[src/rtl/timestamp_counter_ctrl_if.sv]
// Host command channel into the timestamp counter sequencer: valid/ready
// handshake carrying an opcode and a 64-bit offset payload.
interface timestamp_counter_ctrl_if;
   localparam int unsigned OP_W   = 2;
   localparam int unsigned DATA_W = 64;

   logic              cmd_valid;
   logic              cmd_ready;
   logic [OP_W-1:0]   cmd_op;
   logic [DATA_W-1:0] cmd_data;

   modport master (output cmd_valid, output cmd_op, output cmd_data, input  cmd_ready);
   modport slave  (input  cmd_valid, input  cmd_op, input  cmd_data, output cmd_ready);
endinterface

[src/rtl/timestamp_counter_ctrl.sv]
// Command sequencer for the 64-bit timestamp counter: RUN/STOP/LOAD/ARM with
// a trigger synchronizer and a post-LOAD hold for the counter's input syncs.
module timestamp_counter_ctrl #(
   parameter int unsigned LOAD_HOLD = 4
) (
   input  logic                          clk,
   input  logic                          reset,
   timestamp_counter_ctrl_if.slave       cmd,
   input  logic                          trig_in,
   output logic                          start,
   output logic                          offset_en,
   output logic [63:0]                   counter_offset,
   output logic [1:0]                    state,
   output logic                          cmd_err
);

   localparam int unsigned HOLD_W = 4;
   localparam int unsigned DATA_W = 64;

   localparam logic [1:0] OP_STOP = 2'd0;
   localparam logic [1:0] OP_RUN  = 2'd1;
   localparam logic [1:0] OP_LOAD = 2'd2;
   localparam logic [1:0] OP_ARM  = 2'd3;

   typedef enum logic [1:0] {
      ST_IDLE    = 2'd0,
      ST_RUNNING = 2'd1,
      ST_LOADING = 2'd2,
      ST_ARMED   = 2'd3
   } state_e;

   state_e              state_q, state_d;
   logic [HOLD_W-1:0]   hold_q, hold_d;
   logic                start_d;
   logic                offset_en_d;
   logic [DATA_W-1:0]   offset_d;
   logic                err_d;

   logic                trig_meta, trig_sync, trig_prev;
   logic                trig_rise;
   logic                accept;
   logic                sw_fire;

   assign cmd.cmd_ready = (state_q != ST_LOADING);
   assign accept        = cmd.cmd_valid & cmd.cmd_ready;
   assign trig_rise     = trig_sync & ~trig_prev;
   assign sw_fire       = accept & (cmd.cmd_op == OP_RUN);
   assign state         = state_q;

   // Next-state and registered-output values.
   always_comb begin
      state_d     = state_q;
      hold_d      = hold_q;
      start_d     = start;
      offset_en_d = 1'b0;
      offset_d    = counter_offset;
      err_d       = 1'b0;

      unique case (state_q)
         ST_IDLE, ST_RUNNING: begin
            if (accept) begin
               unique case (cmd.cmd_op)
                  OP_STOP: begin
                     start_d = 1'b0;
                     state_d = ST_IDLE;
                  end
                  OP_RUN: begin
                     start_d = 1'b1;
                     state_d = ST_RUNNING;
                  end
                  OP_LOAD: begin
                     offset_d    = cmd.cmd_data;
                     offset_en_d = 1'b1;
                     hold_d      = HOLD_W'(LOAD_HOLD - 1);
                     state_d     = ST_LOADING;
                  end
                  default: begin
                     offset_d = cmd.cmd_data;
                     start_d  = 1'b0;
                     state_d  = ST_ARMED;
                  end
               endcase
            end
         end
         ST_LOADING: begin
            // Hold off the host until the counter has seen the load pulse.
            if (hold_q == '0) begin
               state_d = start ? ST_RUNNING : ST_IDLE;
            end else begin
               hold_d = hold_q - HOLD_W'(1);
            end
         end
         ST_ARMED: begin
            // STOP cancels the arm even if a trigger edge arrives together.
            if (accept && (cmd.cmd_op == OP_STOP)) begin
               state_d = ST_IDLE;
            end else begin
               if (trig_rise || sw_fire) begin
                  offset_en_d = 1'b1;
                  start_d     = 1'b1;
                  state_d     = ST_RUNNING;
               end
               if (accept && ((cmd.cmd_op == OP_LOAD) || (cmd.cmd_op == OP_ARM))) begin
                  err_d = 1'b1;
               end
            end
         end
         default: state_d = ST_IDLE;
      endcase
   end

   // State and output registers, trigger synchronizer and edge history.
   always_ff @(posedge clk) begin
      if (reset) begin
         state_q        <= ST_IDLE;
         hold_q         <= '0;
         start          <= 1'b0;
         offset_en      <= 1'b0;
         counter_offset <= '0;
         cmd_err        <= 1'b0;
         trig_meta      <= 1'b0;
         trig_sync      <= 1'b0;
         trig_prev      <= 1'b0;
      end else begin
         state_q        <= state_d;
         hold_q         <= hold_d;
         start          <= start_d;
         offset_en      <= offset_en_d;
         counter_offset <= offset_d;
         cmd_err        <= err_d;
         trig_meta      <= trig_in;
         trig_sync      <= trig_meta;
         trig_prev      <= trig_sync;
      end
   end

endmodule

[src/flat_wrapper.sv]
// flat-port wrapper written by rule: the top's interface ports become plain ports
module timestamp_counter_ctrl_flat 
#(
   parameter int unsigned LOAD_HOLD = 4
)
  (clk, reset, trig_in, start, offset_en, counter_offset, state, cmd_err, cmd_cmd_valid, cmd_cmd_op, cmd_cmd_data, cmd_cmd_ready);
  timestamp_counter_ctrl_if cmd_i ();
  input  logic clk;
  input  logic reset;
  input  logic trig_in;
  output logic start;
  output logic offset_en;
  output logic [63:0] counter_offset;
  output logic [1:0] state;
  output logic cmd_err;
  input wire logic [$bits(cmd_i.cmd_valid)-1:0] cmd_cmd_valid;
  input wire logic [$bits(cmd_i.cmd_op)-1:0] cmd_cmd_op;
  input wire logic [$bits(cmd_i.cmd_data)-1:0] cmd_cmd_data;
  output wire logic [$bits(cmd_i.cmd_ready)-1:0] cmd_cmd_ready;
  assign cmd_i.cmd_valid = cmd_cmd_valid;
  assign cmd_i.cmd_op = cmd_cmd_op;
  assign cmd_i.cmd_data = cmd_cmd_data;
  assign cmd_cmd_ready = cmd_i.cmd_ready;
  timestamp_counter_ctrl #(.LOAD_HOLD(LOAD_HOLD)) u_core (.clk(clk), .reset(reset), .cmd(cmd_i), .trig_in(trig_in), .start(start), .offset_en(offset_en), .counter_offset(counter_offset), .state(state), .cmd_err(cmd_err));
endmodule
[config.mk]
export PLATFORM = ihp-sg13g2
export DESIGN_NAME = timestamp_counter_ctrl_flat
export DESIGN_NICKNAME = d
export VERILOG_FILES = /design/src/rtl/timestamp_counter_ctrl_if.sv /design/src/rtl/timestamp_counter_ctrl.sv /design/src/flat_wrapper.sv
export SDC_FILE = /design/constraint.sdc
export NUM_CORES = 1
export LEC_CHECK = 0
export ABC_AREA = 1
export BUFFER_PORTS_ARGS = -buffer_cell sg13g2_buf_1
export CORE_MARGIN = 20
export CORE_UTILIZATION = 55
export CTS_CLUSTER_SIZE = 5
export DETAILED_ROUTE_END_ITERATION = 12
export PLACE_DENSITY = 0.86
export SYNTH_ARGS = -nofsm -noshare
export SYNTH_HDL_FRONTEND = slang
export SYNTH_SLANG_ARGS = --single-unit
[constraint.sdc]
create_clock -name clk -period 1.78 [get_ports clk]
set_input_delay 0.089 -clock clk [delete_from_list [all_inputs] [get_ports clk]]
set_output_delay 0.089 -clock clk [all_outputs]
set_load 0.1 [all_outputs]
### Yosys cells after proc, flatten, opt, wreduce, memory -nomap -nowiden

Cells that the tools add are included.

| storage, ports and cells | value |
|---|---|
| bits in registers | 76 |
| input port bits | 70 |
| output and inout port bits | 70 |
| logic and storage cells | 69 |

| cells by class | value |
|---|---|
| add/subtract/negate cells | 1 |
| equality and inequality tests | 15 |
| mux-type cells | 22 |
| bitwise logic cells | 6 |
| reductions and logical operators | 16 |

Operators by type and width:

| operator | count |
|---|---|
| two-way mux 4 bit | 3 |
| one-hot mux 2 bit (3 select lines) | 2 |
| two-way mux 1 bit | 9 |
| == test 2 bit, second input constant | 4 |
| two-way mux 2 bit | 4 |
| inequality test 2 x 1 -> 1 bit, second input constant | 4 |
| inequality test 2 bit, second input constant | 4 |
| one-hot mux 4 bit (2 select lines) | 1 |
| one-hot mux 1 bit (2 select lines) | 3 |
| AND reduction 3 bit | 2 |
| AND reduction 5 bit | 1 |
| == test 2 x 1 -> 1 bit, second input constant | 2 |
| zero test 2 bit | 2 |
| zero test 4 bit | 1 |
| AND reduction 4 bit | 1 |
| nonzero test 2 bit | 2 |
| OR reduction 2 bit | 2 |
| subtractor 4 x 1 -> 4 bit, second input constant | 1 |
| AND 1 bit | 3 |
| inequality test 3 x 1 -> 1 bit, second input constant | 1 |
| inverter 1 bit | 3 |
| OR reduction 3 bit | 1 |
| logical AND 1 bit | 2 |
| logical OR 1 bit | 2 |

### Logic depth before layout (Yosys ltp)

Gate-level depths: netlist of run 1.

| depth | value |
|---|---|
| depth in word-level cells | 7 |
| depth in mapped cells | 9 |
| mapped depth without buffers | 9 |

### Least setup slack after synthesis of run 1

OpenSTA, ideal clock, no wires.

| path | value |
|---|---|
| path kind | register to register |
| start point | register u_core.state_q[1] (netlist: u_core.state[1]) |
| end point | register u_core.state_q[0] (netlist: u_core.state[0]) |
| setup time | 118 ps |
| arrival | 1403 ps |
| required time | 1662 ps |
| path slack | 259 ps |
| cell stages (with the launch flop) | 9 |
| buffers on the path | 0 |
| period minus slack after synthesis | 1521 ps |
| path through | dfrbpq_1 nand2_2 nand2_2 nor2b_1 nor2b_1 nand2_1 nand2_1 nand2_1 nor2b_1 |

| on the way | value |
|---|---|
| cells in the longest elaborated chain, start to end | 6 |
| elaborated cells between the ends (all ways) | 16 |
| classes of those cells | 7 x eq/ne; 2 x mux; 2 x bitwise; 5 x reduce/logical |

RTL lines:

| element | line | source |
|---|---|---|
| from (decl) | timestamp_counter_ctrl.sv:32 | `state_e state_q, state_d;` |
| from (signal assigned) | timestamp_counter_ctrl.sv:125 | `state_q <= state_d;` |
| inequality test 2 bit * | timestamp_counter_ctrl.sv:44 | `assign cmd.cmd_ready = (state_q != ST_LOADING);` |
| net cmd_cmd_ready | flat_wrapper.sv:19 | `output wire logic [$bits(cmd_i.cmd_ready)-1:0] cmd_cmd_ready;` |
| AND 1 bit * | timestamp_counter_ctrl.sv:45 | `assign accept = cmd.cmd_valid & cmd.cmd_ready;` |
| AND 1 bit | timestamp_counter_ctrl.sv:47 | `assign sw_fire = accept & (cmd.cmd_op == OP_RUN);` |
| logical OR 1 bit | timestamp_counter_ctrl.sv:98 | `if (trig_rise \|\| sw_fire) begin` |
| inequality test 3 x 1 -> 1 bit (no source line) | n/a |  |
| AND reduction 3 bit (no source line) | n/a |  |

Mark *: on every way through the listed nets, which the timed path passes. The rest lies on a longest branch.
A chain may end at the register's enable or synchronous reset.

### Worst setup path after layout of run 1

| path | value |
|---|---|
| start point | input port cmd_cmd_op[1] |
| end point | register u_core.counter_offset[14] |

| on the way | value |
|---|---|
| cells in the longest elaborated chain, start to end | 4 |
| elaborated cells between the ends (all ways) | 5 |
| classes of those cells | 1 x eq/ne; 1 x bitwise; 3 x reduce/logical |

RTL lines:

| element | line | source |
|---|---|---|
| from (decl) | flat_wrapper.sv:17 | `input wire logic [$bits(cmd_i.cmd_op)-1:0] cmd_cmd_op;` |
| == test 2 x 1 -> 1 bit or zero test 2 bit (tied branches) | timestamp_counter_ctrl.sv:62 | `unique case (cmd.cmd_op)` |
| OR reduction 2 bit (no source line) * | n/a |  |
| inverter 1 bit (no source line) * | n/a |  |
| AND reduction 3 bit (no source line) * | n/a |  |
| to (signal assigned) | timestamp_counter_ctrl.sv:129 | `counter_offset <= offset_d;` |
| to (decl) | timestamp_counter_ctrl.sv:12 | `output logic [63:0] counter_offset,` |

Every way passes the cells marked *; elsewhere a longest branch is shown, timed or not.

==> out/results.tsv, run 1 <==
stage	metric	value	unit
status	status	finished, violations left	
status	failing checks	max-fanout violations	
cells_and_area	Antenna diodes	0	
sta	Slew headroom	81.7	%
route	violation count after the first detailed-routing iteration	357	
power_and_ir_drop	P_int	3340	uW
worst_setup_path	slowest CP cell	dlygate4sd3_1	
route	Via density	5.45	
synthesis	Unique masters post-synth	24	
cells_and_area	fraction of layout instances using a drive strength above 1	4.11	%
worst_setup_path	CP Cell Sequence	dlygate4sd3_1 > buf_1 > inv_4 > nor2_2 > and2_1 > buf_1 > buf_1 > o21ai_1 > a21oi_1	
route	antenna-violating nets left	0	
synthesis	Post-Syn Area per Cell	17.5	um^2
sta	Final min period	1.38	ns
cts	Max Buffers Root-to-Sink	2	
synthesis	Seq/Total Area, Yosys	57.9	%
cts	Clk pin slew, worst setup/hold paths	0.03	ns
hold_path	min-delay worst type	in2reg	
power_and_ir_drop	switching share of power	25.0	%
worst_setup_path	Worst setup SP type	input port	
placed_design	DP Wirelength	11700	um
cts	postcts setup bufs	0	
route	Metal4 wire length	1620	um
power_and_ir_drop	sequential fraction of design power	56.2	%
synthesis	post-synth top area share	57.9	%
cts	CTS sink count	76	
sta	max-slew violation count	0	
cts	TritonCTS clock tree	done	
power_and_ir_drop	Clock power frac	25.7	%
cells_and_area	Nets	749	
global_route	pin count of the biggest net entering global routing	17	
sta	Clock Skews	0.00424	ns
route	Metal2 wire length	10400	um
cells_and_area	Area Growth Syn to Fin	42.6	%
job	max_cap viols	0	
synthesis	top cells by area, synth	dfrbpq_1, a21oi_1, o21ai_1	
synthesis	Seq cells post-synth	76	
die	tapcell count	0	
route	Metal3 WL	6040	um
synthesis	Synth Warn #	1	
die	die width	148	um
cts	H-Tree Depth	4	
route	Vias	3712	
cells_and_area	# fillers	377	
sta	RSZ-0062 raised after global routing	false	
die	DIE HEIGHT	148	um
worst_setup_path	WP data required	1.97	ns
route	wire per inst	26.6	um
worst_setup_path	worst-path maximum fanout	8	
die	Placement Rows	27	
power_and_ir_drop	Comb power frac	18.1	%
sta	highest clock rate	726	MHz
placed_design	Placed Instances	593	
global_route	GR Overflow Total	0	
worst_setup_path	CP Capture Type	register	
cells_and_area	fin cells	681	
power_and_ir_drop	Pwr Density	485	nW/um^2
die	CORE AREA	11000	um^2
synthesis	Synth area leader	dfrbpq_1	
route	final wirelength	18100	um
global_route	global-route wire length before repair	26100	um
global_route	initial antenna violation count	0	
route	DRC	0	
cts	Clock Latency Late Sink	0.33	ns
sta	post-route clock period utilization	77.4	%
sta	# setup viols final	0	
global_route	global-route total usage across every layer	11.1	%
die	IO Count	140	
power_and_ir_drop	Peak supply drop	4750	uV
die	die area	22000	um^2
cts	cts bufs inserted	17	
route	First-pass DRT Iterations	4	
sta	final-report hold violation count	0	
worst_setup_path	Top cell by count, worst path	buf_1	
synthesis	Netlist Area Pre-Place	6440	um^2
placed_design	PortBufs	139	
sta	max-fanout violation count	1	
synthesis	Gate Count Post-Synth	368	
global_route	vias in the first global route	3496	
die	Initial Util	58.4	%
worst_setup_path	worst stage delay on the critical path	0.35	ns
power_and_ir_drop	LEAKAGE	0.193	uW
sta	Slew @ Worst Pin	0.458	ns
worst_setup_path	crit path kind	in2reg	
placed_design	Placer Congestion	0.548	
sta	Sum Neg Setup Slack	0	ns
worst_setup_path	CP Data Arrival Time	1.57	ns
cts	clk root buf	buf_4	
power_and_ir_drop	sw power	1110	uW
==> state kept, by name, indices dropped and copies added (netlist names) <==
name and cells:
u_core.counter_offset 64, u_core.hold_q 4, u_core.trig_prev 1, u_core.offset_en 1, u_core.cmd_err 1, u_core.trig_meta 1, u_core.state 2, u_core.trig_sync 1
u_core.start 1
==> placed cells by master (no fill, tap or decap), types with 2 or more instances in the layout <==
cell type / count
inv_2: 2
nand2_2: 2
a21oi_1: 73
buf_8: 16
o21ai_1: 68
buf_1: 171
inv_1: 77
nand2_1: 15
tiehi: 76
nor2_2: 3
dfrbpq_1: 76
dlygate4sd3_1: 67
nor2b_1: 6
nor2_1: 14
buf_2: 2
nand3_1: 5
==> per-stage QoR <==
stage	power, uW	util, %	setup WS (ns)	hold WS [ns]	instance area (um^2)
after floorplan	3100	-	0.259	0.174	6980
after global placement	3180	69.6	0.594	0.243	7670
after detailed placement	3200	69.6	0.503	0.246	7670
after CTS	4410	83.3	0.481	0.0218	9180
after global routing	4560	83.3	0.368	0.0338	9180
final	4450	83.3	0.402	0.0367	9180
==> timing repair <==
action,in CTS,in global routing
resized for setup,0,0
hold buffers,67,0
setup endpoints to repair,0,0
hold endpoints to repair,66,0
==> worst paths after layout <==
path / from / to / slack, ns / depth (start not counted)
worst max-delay path: cmd_cmd_op[1] / u_core.counter_offset[14] / 0.40 / 9
worst min register to register: u_core.trig_meta / u_core.trig_sync / 0.28 / 1
worst max register to register: u_core.state[1] / u_core.counter_offset[14] / 0.43 / 6
worst min-delay path: reset / u_core.counter_offset[10] / 0.04 / 4
==> worst max-delay path, delay by kind of cell <==
family | cells | cell delay [ns]
AO/OA/AOI/OAI | 2 | 0.24
buffers and inverters | 5 | 0.93
AND/OR/NAND/NOR | 2 | 0.30
==> cells in the mapped netlist (all sizes together) <==
cell type,n
a21o,1
a21oi,74
and2,1
and3,1
buf,23
dfrbpq,76
inv,76
nand2,17
nand3,5
nor2,17
nor2b,6
nor3,1
nor4,1
o21ai,68
tiehi,1
==> power by group through the flow <==
stage                     Combinational [uW]  Sequential, uW  Clock (uW)
after CTS                                776            2500        1140
after global placement                   667            2510           0
after floorplan                          224            2870           0
final                                    804            2500        1140
after detailed placement                 685            2520           0
after global routing                     843            2510        1210
==> layer usage <==
metal	up-vias	share of wire, %	global-route usage [%]
Metal5	-	0.12	0
Metal4	5	8.9	1.55
Metal3	196	33	12.6
Metal2	1709	58	32.9
Metal1	1802	-	-
==> logic make-up after synthesis <==
| group | share of synthesized area (%) |
|---|---|
| DFF | 57.9 |
| and+or+nand+nor | 6.32 |
| other | 0.113 |
| AOI/OAI and AO/OA | 20.3 |
| buffers and inverters | 15.4 |
==> area by class of cell <==
type | count | area, um^2 | share of cell area [%]
clock buffer | 17 | 392 | 4.27
clock inverter | 4 | 21.8 | 0.237
inverter | 76 | 423 | 4.61
multi-input combinational | 192 | 1710 | 18.7
sequential | 76 | 3720 | 40.6
tie | 76 | 552 | 6.01
timing repair buffer | 240 | 2350 | 25.6
Power figures use the tool's default switching activity.
==> inputs of run 2 (changes only) <==
Settings changed: ABC_AREA 1 to 0, CORE_UTILIZATION 55 to 50, PLACE_DENSITY 0.86 to 0.8.
Clock period 1.78 ns to 1.3 ns, I/O delays scaled along.
==> run 2 against run 1 <==
The flow still finishes with violations (max-fanout violations). Via count fell by 4.8%. First-iteration DRC count fell by 24%. Critical path type unchanged. Register-to-register slack got worse by 0.27 ns. Largest power group unchanged. Clock skew fell by 0.0020 ns. Synthesized cell count fell by 4.6%. Clock power rose by 37%. Utilization fell by 4.1 points.
==> out/results.tsv, run 2 <==
stage	metric	value	unit	change
status	status	finished, violations left		unchanged
status	failing checks	max-fanout violations		unchanged
die	tapcell count	0		unchanged
cts	clk root buf	buf_4		unchanged
global_route	global-route total usage across every layer	10.4	%	was 11.1%
cells_and_area	most common cell after layout, fill and taps aside	buf_1		unchanged
worst_setup_path	r2r endpoint	u_core.counter_offset[32]		was u_core.counter_offset[14]
die	die area	22800	um^2	was 22000 um^2
route	Metal2 wire length	9250	um	was 10400 um
worst_setup_path	worst reg-to-reg path cell count	7		was 6
synthesis	main combinational cell family by area after synthesis	simple AND/OR/NAND/NOR gates		was compound AO/OA/AOI/OAI gates
cells_and_area	highest-count cells in the layout ignoring fill and taps	buf_1, nand2_1, tiehi		was buf_1, inv_1, dfrbpq_1, tiehi, a21oi_1
route	final wirelength	17200	um	was 18100 um
die	Placement Rows	28		was 27
worst_setup_path	CP Data Arrival Time	1.41	ns	was 1.57 ns
sta	RSZ-0062 raised after global routing	false		unchanged
route	wire per inst	25.6	um	was 26.6 um
route	violation count after the first detailed-routing iteration	272		was 357
synthesis	Compound-Gate Fraction of Synth Area	11.8	%	was 20.3%
worst_setup_path	reg2reg start	u_core.state[1]		unchanged
cells_and_area	max reg flops	64		unchanged
synthesis	Seq cells post-synth	76		unchanged
cts	H-Tree Depth	4		unchanged
placed_design	dpl cell area	7730	um^2	was 7670 um^2
hold_path	min-delay worst type	in2reg		unchanged
synthesis	post-synthesis simple-gate area fraction	20.7	%	was 6.32%
cells_and_area	Final Core Density	79.2	%	was 83.3%
cells_and_area	fin cells	673		was 681
worst_setup_path	worst stage delay on the critical path	0.35	ns	about the same
route	DRC	0		unchanged
cts	Clock Latency Late Sink	0.33	ns	about the same
placed_design	Placed Instances	584		was 593
worst_setup_path	CP Capture Type	register		unchanged
global_route	vias in the first global route	3518		was 3496
synthesis	top cells by area, synth	dfrbpq_1, nand2_1, a21oi_1		was dfrbpq_1, a21oi_1, o21ai_1
sta	Sum Neg Setup Slack	0	ns	unchanged
route	Via density	5.25		was 5.45
cts	TritonCTS clock tree	done		unchanged
die	CORE AREA	11700	um^2	was 11000 um^2
placed_design	PortBufs	139		unchanged
global_route	pin count of the biggest net entering global routing	17		unchanged
route	Metal3 WL	7080	um	was 6040 um
worst_setup_path	worst reg2reg setup slack	0.16	ns	was 0.43 ns
sta	# setup viols final	0		unchanged
cells_and_area	Layout Cell Area excl Fill	9260	um^2	was 9180 um^2
synthesis	Synth Warn #	1		unchanged
power_and_ir_drop	Pwr Density	623	nW/um^2	was 485 nW/um^2
worst_setup_path	Worst setup SP type	input port		unchanged
power_and_ir_drop	Peak supply drop	11100	uV	was 4750 uV
synthesis	Post-Syn Area per Cell	17.5	um^2	about the same
worst_setup_path	worst-path maximum fanout	8		unchanged
cells_and_area	Reg with most FFs	u_core.counter_offset		unchanged
sta	post-route clock period utilization	92.7	%	
synthesis	XOR/XNOR Fraction of Synth Area	0.472	%	was 0%
sta	Slew @ Worst Pin	0.458	ns	about the same
worst_setup_path	crit path kind	in2reg		unchanged
die	Initial Util	52.6	%	was 58.4%
sta	Clock Skews	0.00222	ns	was 0.00424 ns
worst_setup_path	slowest CP cell	dlygate4sd3_1		unchanged
synthesis	Netlist Area Pre-Place	6150	um^2	was 6440 um^2
worst_setup_path	buffer and inverter count on the worst path	5		unchanged
placed_design	Placer Congestion	0.581		was 0.548
synthesis	Unique masters post-synth	29		was 24
synthesis	Synth area leader	dfrbpq_1		unchanged
route	Vias	3534		was 3712
cts	Max Buffers Root-to-Sink	2		unchanged
placed_design	DP Wirelength	11300	um	was 11700 um
cells_and_area	fraction of layout instances using a drive strength above 1	5.05	%	was 4.11%
power_and_ir_drop	total power	5760	uW	was 4450 uW
synthesis	Seq/Total Area, Yosys	60.5	%	was 57.9%
die	DIE HEIGHT	151	um	was 148 um
synthesis	Synth top cells by count	nand2_1, dfrbpq_1, a21oi_1, buf_1		was dfrbpq_1, a21oi_1, inv_1, o21ai_1, nand2_1
global_route	initial antenna violation count	0		unchanged
synthesis	Gate Count Post-Synth	351		was 368
sta	Final min period	1.21	ns	
sta	max-slew violation count	0		unchanged
worst_setup_path	Setup crit end	u_core.counter_offset[32]		was u_core.counter_offset[14]
worst_setup_path	CP Cell Sequence	dlygate4sd3_1 > buf_1 > nor2b_1 > buf_1 > nand2_1 > buf_4 > buf_2 > nand2_1 > a21oi_1		was dlygate4sd3_1 > buf_1 > inv_4 > nor2_2 > and2_1 > buf_1 > buf_1 > o21ai_1 > a21oi_1
sta	final-report hold violation count	0		unchanged
worst_setup_path	WP data required	1.50	ns	was 1.97 ns
die	IO Count	140		unchanged
cts	CTS sink count	76		unchanged
cts	Clk pin slew, worst setup/hold paths	0.03	ns	about the same
synthesis	post-synth top area share	60.5	%	was 57.9%
sta	highest clock rate	829	MHz	
route	First-pass DRT Iterations	5		was 4
job	max_cap viols	0		unchanged
global_route	global-route wire length before repair	25600	um	was 26100 um
sta	Slew headroom	81.8	%	was 81.7%
cells_and_area	Antenna diodes	0		unchanged
power_and_ir_drop	LEAKAGE	0.222	uW	was 0.193 uW
synthesis	most frequent cell after synthesis	nand2_1		was dfrbpq_1
cts	postcts setup bufs	0		unchanged
worst_setup_path	Stages on worst setup path	9		unchanged
sta	max-fanout violation count	1		unchanged
worst_setup_path	crit path from	cmd_cmd_valid		was cmd_cmd_op[1]
synthesis	Post-synth top flop	dfrbpq_1		unchanged
cells_and_area	Area Growth Syn to Fin	50.5	%	was 42.6%
cts	cts bufs inserted	17		unchanged
global_route	GR Overflow Total	0		unchanged
synthesis	post-synthesis mux area share	0.324	%	was 0%
worst_setup_path	delay-heaviest family, CP	buffers and inverters		unchanged
route	Metal4 wire length	895	um	was 1620 um
cells_and_area	Nets	741		was 749
route	antenna-violating nets left	0		unchanged
die	die width	151	um	was 148 um
-- run 2: per-layer routing --
| layer | GRT usage [%] | share of wire (%) | vias to the layer above |
|---|---|---|---|
| Metal1 | - | - | 1782 |
| Metal4 | 0.884 | 5.2 | 2 |
| Metal5 | 0 | 0.058 | - |
| Metal3 | 14.5 | 41 | 135 |
| Metal2 | 28.1 | 54 | 1615 |
-- run 2: cell families (layout without fill, tap and decap cells) --
family | after synthesis | after routing
muxes | 1 | 1
xor gates and xnor gates | 2 | 2
other | 1 | 76
and+or+nand+nor | 164 | 164
AOI/OAI and AO/OA | 78 | 78
buffers and inverters | 29 | 276
DFF | 76 | 76
-- run 2: layout make-up --
| type | instances | area, um^2 |
|---|---|---|
| Multi-Input combinational cell | 245 | 2050 |
| Clock inverter | 4 | 21.8 |
| Inverter | 5 | 32.7 |
| Sequential cell | 76 | 3720 |
| Fill cell | 467 | 2430 |
| Timing Repair Buffer | 250 | 2480 |
| Tie cell | 76 | 552 |
| Clock buffer | 17 | 392 |
-- run 2: stage by stage --
step                setup slack (ns)  hold slack, ns
floorplan                     0.0287           0.149
global placement               0.237           0.212
detailed placement             0.170           0.220
CTS                            0.119          0.0633
global route                  0.0237          0.0862
finish                        0.0943          0.0719
-- run 2: worst min-delay path by stage --
stage,start,endpoint,cells past startpoint
after global placement,trig_in,u_core.trig_meta,2
after detailed placement,trig_in,u_core.trig_meta,2
after floorplan,cmd_cmd_valid,u_core.cmd_err,2
final,cmd_cmd_op[0],u_core.state[0],4
after global routing,cmd_cmd_op[0],u_core.state[0],4
after CTS,cmd_cmd_op[0],u_core.state[0],4
-- run 2: tightest hold or removal path: cells and delay by family --
kind            cells  cell delay [ns]
simple gates        2             0.12
buf+inv             1             0.10
compound gates      1             0.08
-- run 2: where the power goes --
part / internal (uW) / switching [uW]
clock: 936 / 623
sequential: 3300 / 41.1
combinational: 265 / 600
total: 4500 / 1260
-- run 2: repair_timing --
| item | in CTS | in global routing |
|---|---|---|
| hold buffers | 68 | 0 |
| endpoints found under the hold margin | 67 | 0 |
| resized for setup | 0 | 1 |
| setup endpoints to repair | 0 | 2 |
==> inputs of run 3 (changes only) <==
Settings changed: GPL_TIMING_DRIVEN from default to 0, PLACE_DENSITY 0.8 to 0.82.
Clock period 1.3 ns to 1.2 ns, I/O delays scaled along.
==> run 3 against run 2 <==
The flow still finishes with violations (max-fanout violations). Combinational power up 24%. Die area unchanged. Critical path type is now reg2reg. Utilization up 5.6 points. Total power up 14%. Worst hold slack better by 0.011 ns. Largest cell class unchanged. Final area up 7.0%. Sequential share of layout area down 2.6 points.
==> out/results.tsv, run 3 (same netlist as run 2, synthesis figures left out) <==
stage	metric	value	unit	change
status	status	finished, violations left		unchanged
status	failing checks	max-fanout violations		unchanged
sta	max-slew violation count	0		unchanged
cells_and_area	Nets	750		was 741
power_and_ir_drop	LEAKAGE	0.199	uW	was 0.222 uW
die	IO Count	140		unchanged
route	wire per inst	28.4	um	was 25.6 um
cells_and_area	max reg flops	64		unchanged
route	antenna-violating nets left	0		unchanged
cts	cts bufs inserted	17		unchanged
global_route	global-route wire length before repair	26100	um	was 25600 um
hold_path	min-delay worst type	in2reg		unchanged
cells_and_area	Layout Cell Area excl Fill	9910	um^2	was 9260 um^2
route	DRC	0		unchanged
cells_and_area	fraction of layout instances using a drive strength above 1	12.4	%	was 5.05%
global_route	pin count of the biggest net entering global routing	17		unchanged
cts	Clk pin slew, worst setup/hold paths	0.04	ns	was 0.03 ns
route	Metal3 WL	8040	um	was 7080 um
sta	final-report hold violation count	0		unchanged
cells_and_area	fin cells	693		was 673
route	Metal2 wire length	10100	um	was 9250 um
sta	# setup viols final	0		unchanged
sta	final setup margin	0.0178	ns	was 0.0943 ns
sta	max-fanout violation count	1		unchanged
global_route	global-route total usage across every layer	10.5	%	was 10.4%
cells_and_area	Antenna diodes	0		unchanged
power_and_ir_drop	Peak supply drop	9510	uV	was 11100 uV
cts	clk root buf	buf_4		unchanged
sta	Slew @ Worst Pin	0.455	ns	was 0.458 ns
placed_design	Placed Instances	588		was 584
worst_setup_path	worst reg-to-reg path cell count	10		was 7
route	Metal4 wire length	1500	um	was 895 um
cts	H-Tree Depth	4		unchanged
die	Initial Util	52.6	%	unchanged
placed_design	pre-CTS setup slack	-0.538	ns	was 0.170 ns
placed_design	PortBufs	138		was 139
die	Placement Rows	28		unchanged
worst_setup_path	Worst setup SP type	register		was input port
route	First-pass DRT Iterations	5		unchanged
worst_setup_path	CP Data Arrival Time	1.39	ns	was 1.41 ns
worst_setup_path	WP data required	1.41	ns	was 1.50 ns
global_route	initial antenna violation count	0		unchanged
worst_setup_path	worst-path maximum fanout	8		unchanged
cts	Clock Latency Late Sink	0.33	ns	about the same
placed_design	dpl cell area	7880	um^2	was 7730 um^2
sta	Slew headroom	81.9	%	was 81.8%
cells_and_area	highest-count cells in the layout ignoring fill and taps	buf_1, nand2_1, tiehi		unchanged
global_route	vias in the first global route	3609		was 3518
cts	TritonCTS clock tree	done		unchanged
route	final wirelength	19700	um	was 17200 um
sta	Clock Skews	0.00836	ns	was 0.00222 ns
placed_design	Placer Congestion	0.571		was 0.581
sta	highest clock rate	846	MHz	
cells_and_area	Final Core Density	84.8	%	was 79.2%
cells_and_area	most common cell after layout, fill and taps aside	buf_1		unchanged
die	die width	151	um	unchanged
route	Via density	5.56		was 5.25
die	CORE AREA	11700	um^2	unchanged
cells_and_area	# fillers	405		was 467
worst_setup_path	CP Capture Type	register		unchanged
placed_design	DP Wirelength	11400	um	was 11300 um
cells_and_area	Area Growth Syn to Fin	61.1	%	was 50.5%
worst_setup_path	crit path kind	reg2reg		was in2reg
cells_and_area	Reg with most FFs	u_core.counter_offset		unchanged
route	violation count after the first detailed-routing iteration	391		was 272
sta	post-route clock period utilization	98.5	%	
global_route	GR Overflow Total	0		unchanged
die	die area	22800	um^2	unchanged
route	Vias	3855		was 3534
hold_path	hold path depth	4		unchanged
die	tapcell count	0		unchanged
die	DIE HEIGHT	151	um	unchanged
cts	Max Buffers Root-to-Sink	2		unchanged
sta	Final min period	1.18	ns	
cts	CTS sink count	76		unchanged
power_and_ir_drop	Pwr Density	661	nW/um^2	was 623 nW/um^2
job	max_cap viols	0		unchanged
[run 3: layout make-up]
| type | instances | area [um^2] | share of cell area [%] |
|---|---|---|---|
| clock inverters | 4 | 21.8 | 0.220 |
| plain buffers | 24 | 337 | 3.41 |
| multi-input cells | 245 | 2190 | 22.1 |
| flip-flops and latches | 76 | 3720 | 37.6 |
| tie cells | 76 | 552 | 5.57 |
| clock buffers | 28 | 472 | 4.76 |
| inverters | 5 | 32.7 | 0.330 |
| repair buffers | 235 | 2570 | 26.0 |
[run 3: worst max-delay path, cell delays in order (launching register included)]
cell      delay (ns)
dfrbpq_2        0.20
buf_16          0.08
buf_4           0.09
nor2b_2         0.07
and2_1          0.12
buf_8           0.09
buf_16          0.08
buf_8           0.07
buf_8           0.08
nand2_1         0.10
a21oi_2         0.09
[run 3: through the flow]
step / power [uW] / hold slack (ns) / setup TNS [ns]
after floorplan: 4260 / 0.144 / -0.112
after detailed placement: 4460 / 0.220 / -28.50
after global routing: 6730 / 0.0668 / -0.118
after global placement: 4420 / 0.212 / 0
after CTS: 6440 / 0.0619 / 0
final: 6550 / 0.0832 / 0
[run 3: what timing repair did]
| item | in CTS | in global routing |
|---|---|---|
| hold buffers | 68 | 0 |
| endpoints found under the setup margin | 64 | 54 |
| setup buffers | 1 | 4 |
| gates cloned | 0 | 0 |
| resized for setup | 29 | 48 |
| endpoints found under the hold margin | 68 | 0 |
[run 3: path summary, 6_finish.rpt]
check	start	slack (ns)	to
min reg2reg	u_core.trig_meta	0.27	u_core.trig_sync
max reg2reg	u_core.state[1]	0.02	u_core.counter_offset[23]
max	u_core.state[1]	0.02	u_core.counter_offset[23]
min	cmd_cmd_op[0]	0.08	u_core.state[0]
[run 3: report_power, final]
group	switching [uW]	total, uW	internal (uW)
Sequential	45.9	3620	3570
Combinational	703	1070	371
Clock	736	1850	1120
[run 3: layer usage]
layer   share of wire [%]  vias up  global-route usage (%)
Metal1                  -     1816                       -
Metal2                 51     1793                    28.6
Metal3                 41      240                    15.1
Metal4                7.6        6                  0.0206
Metal5               0.13        -                       0
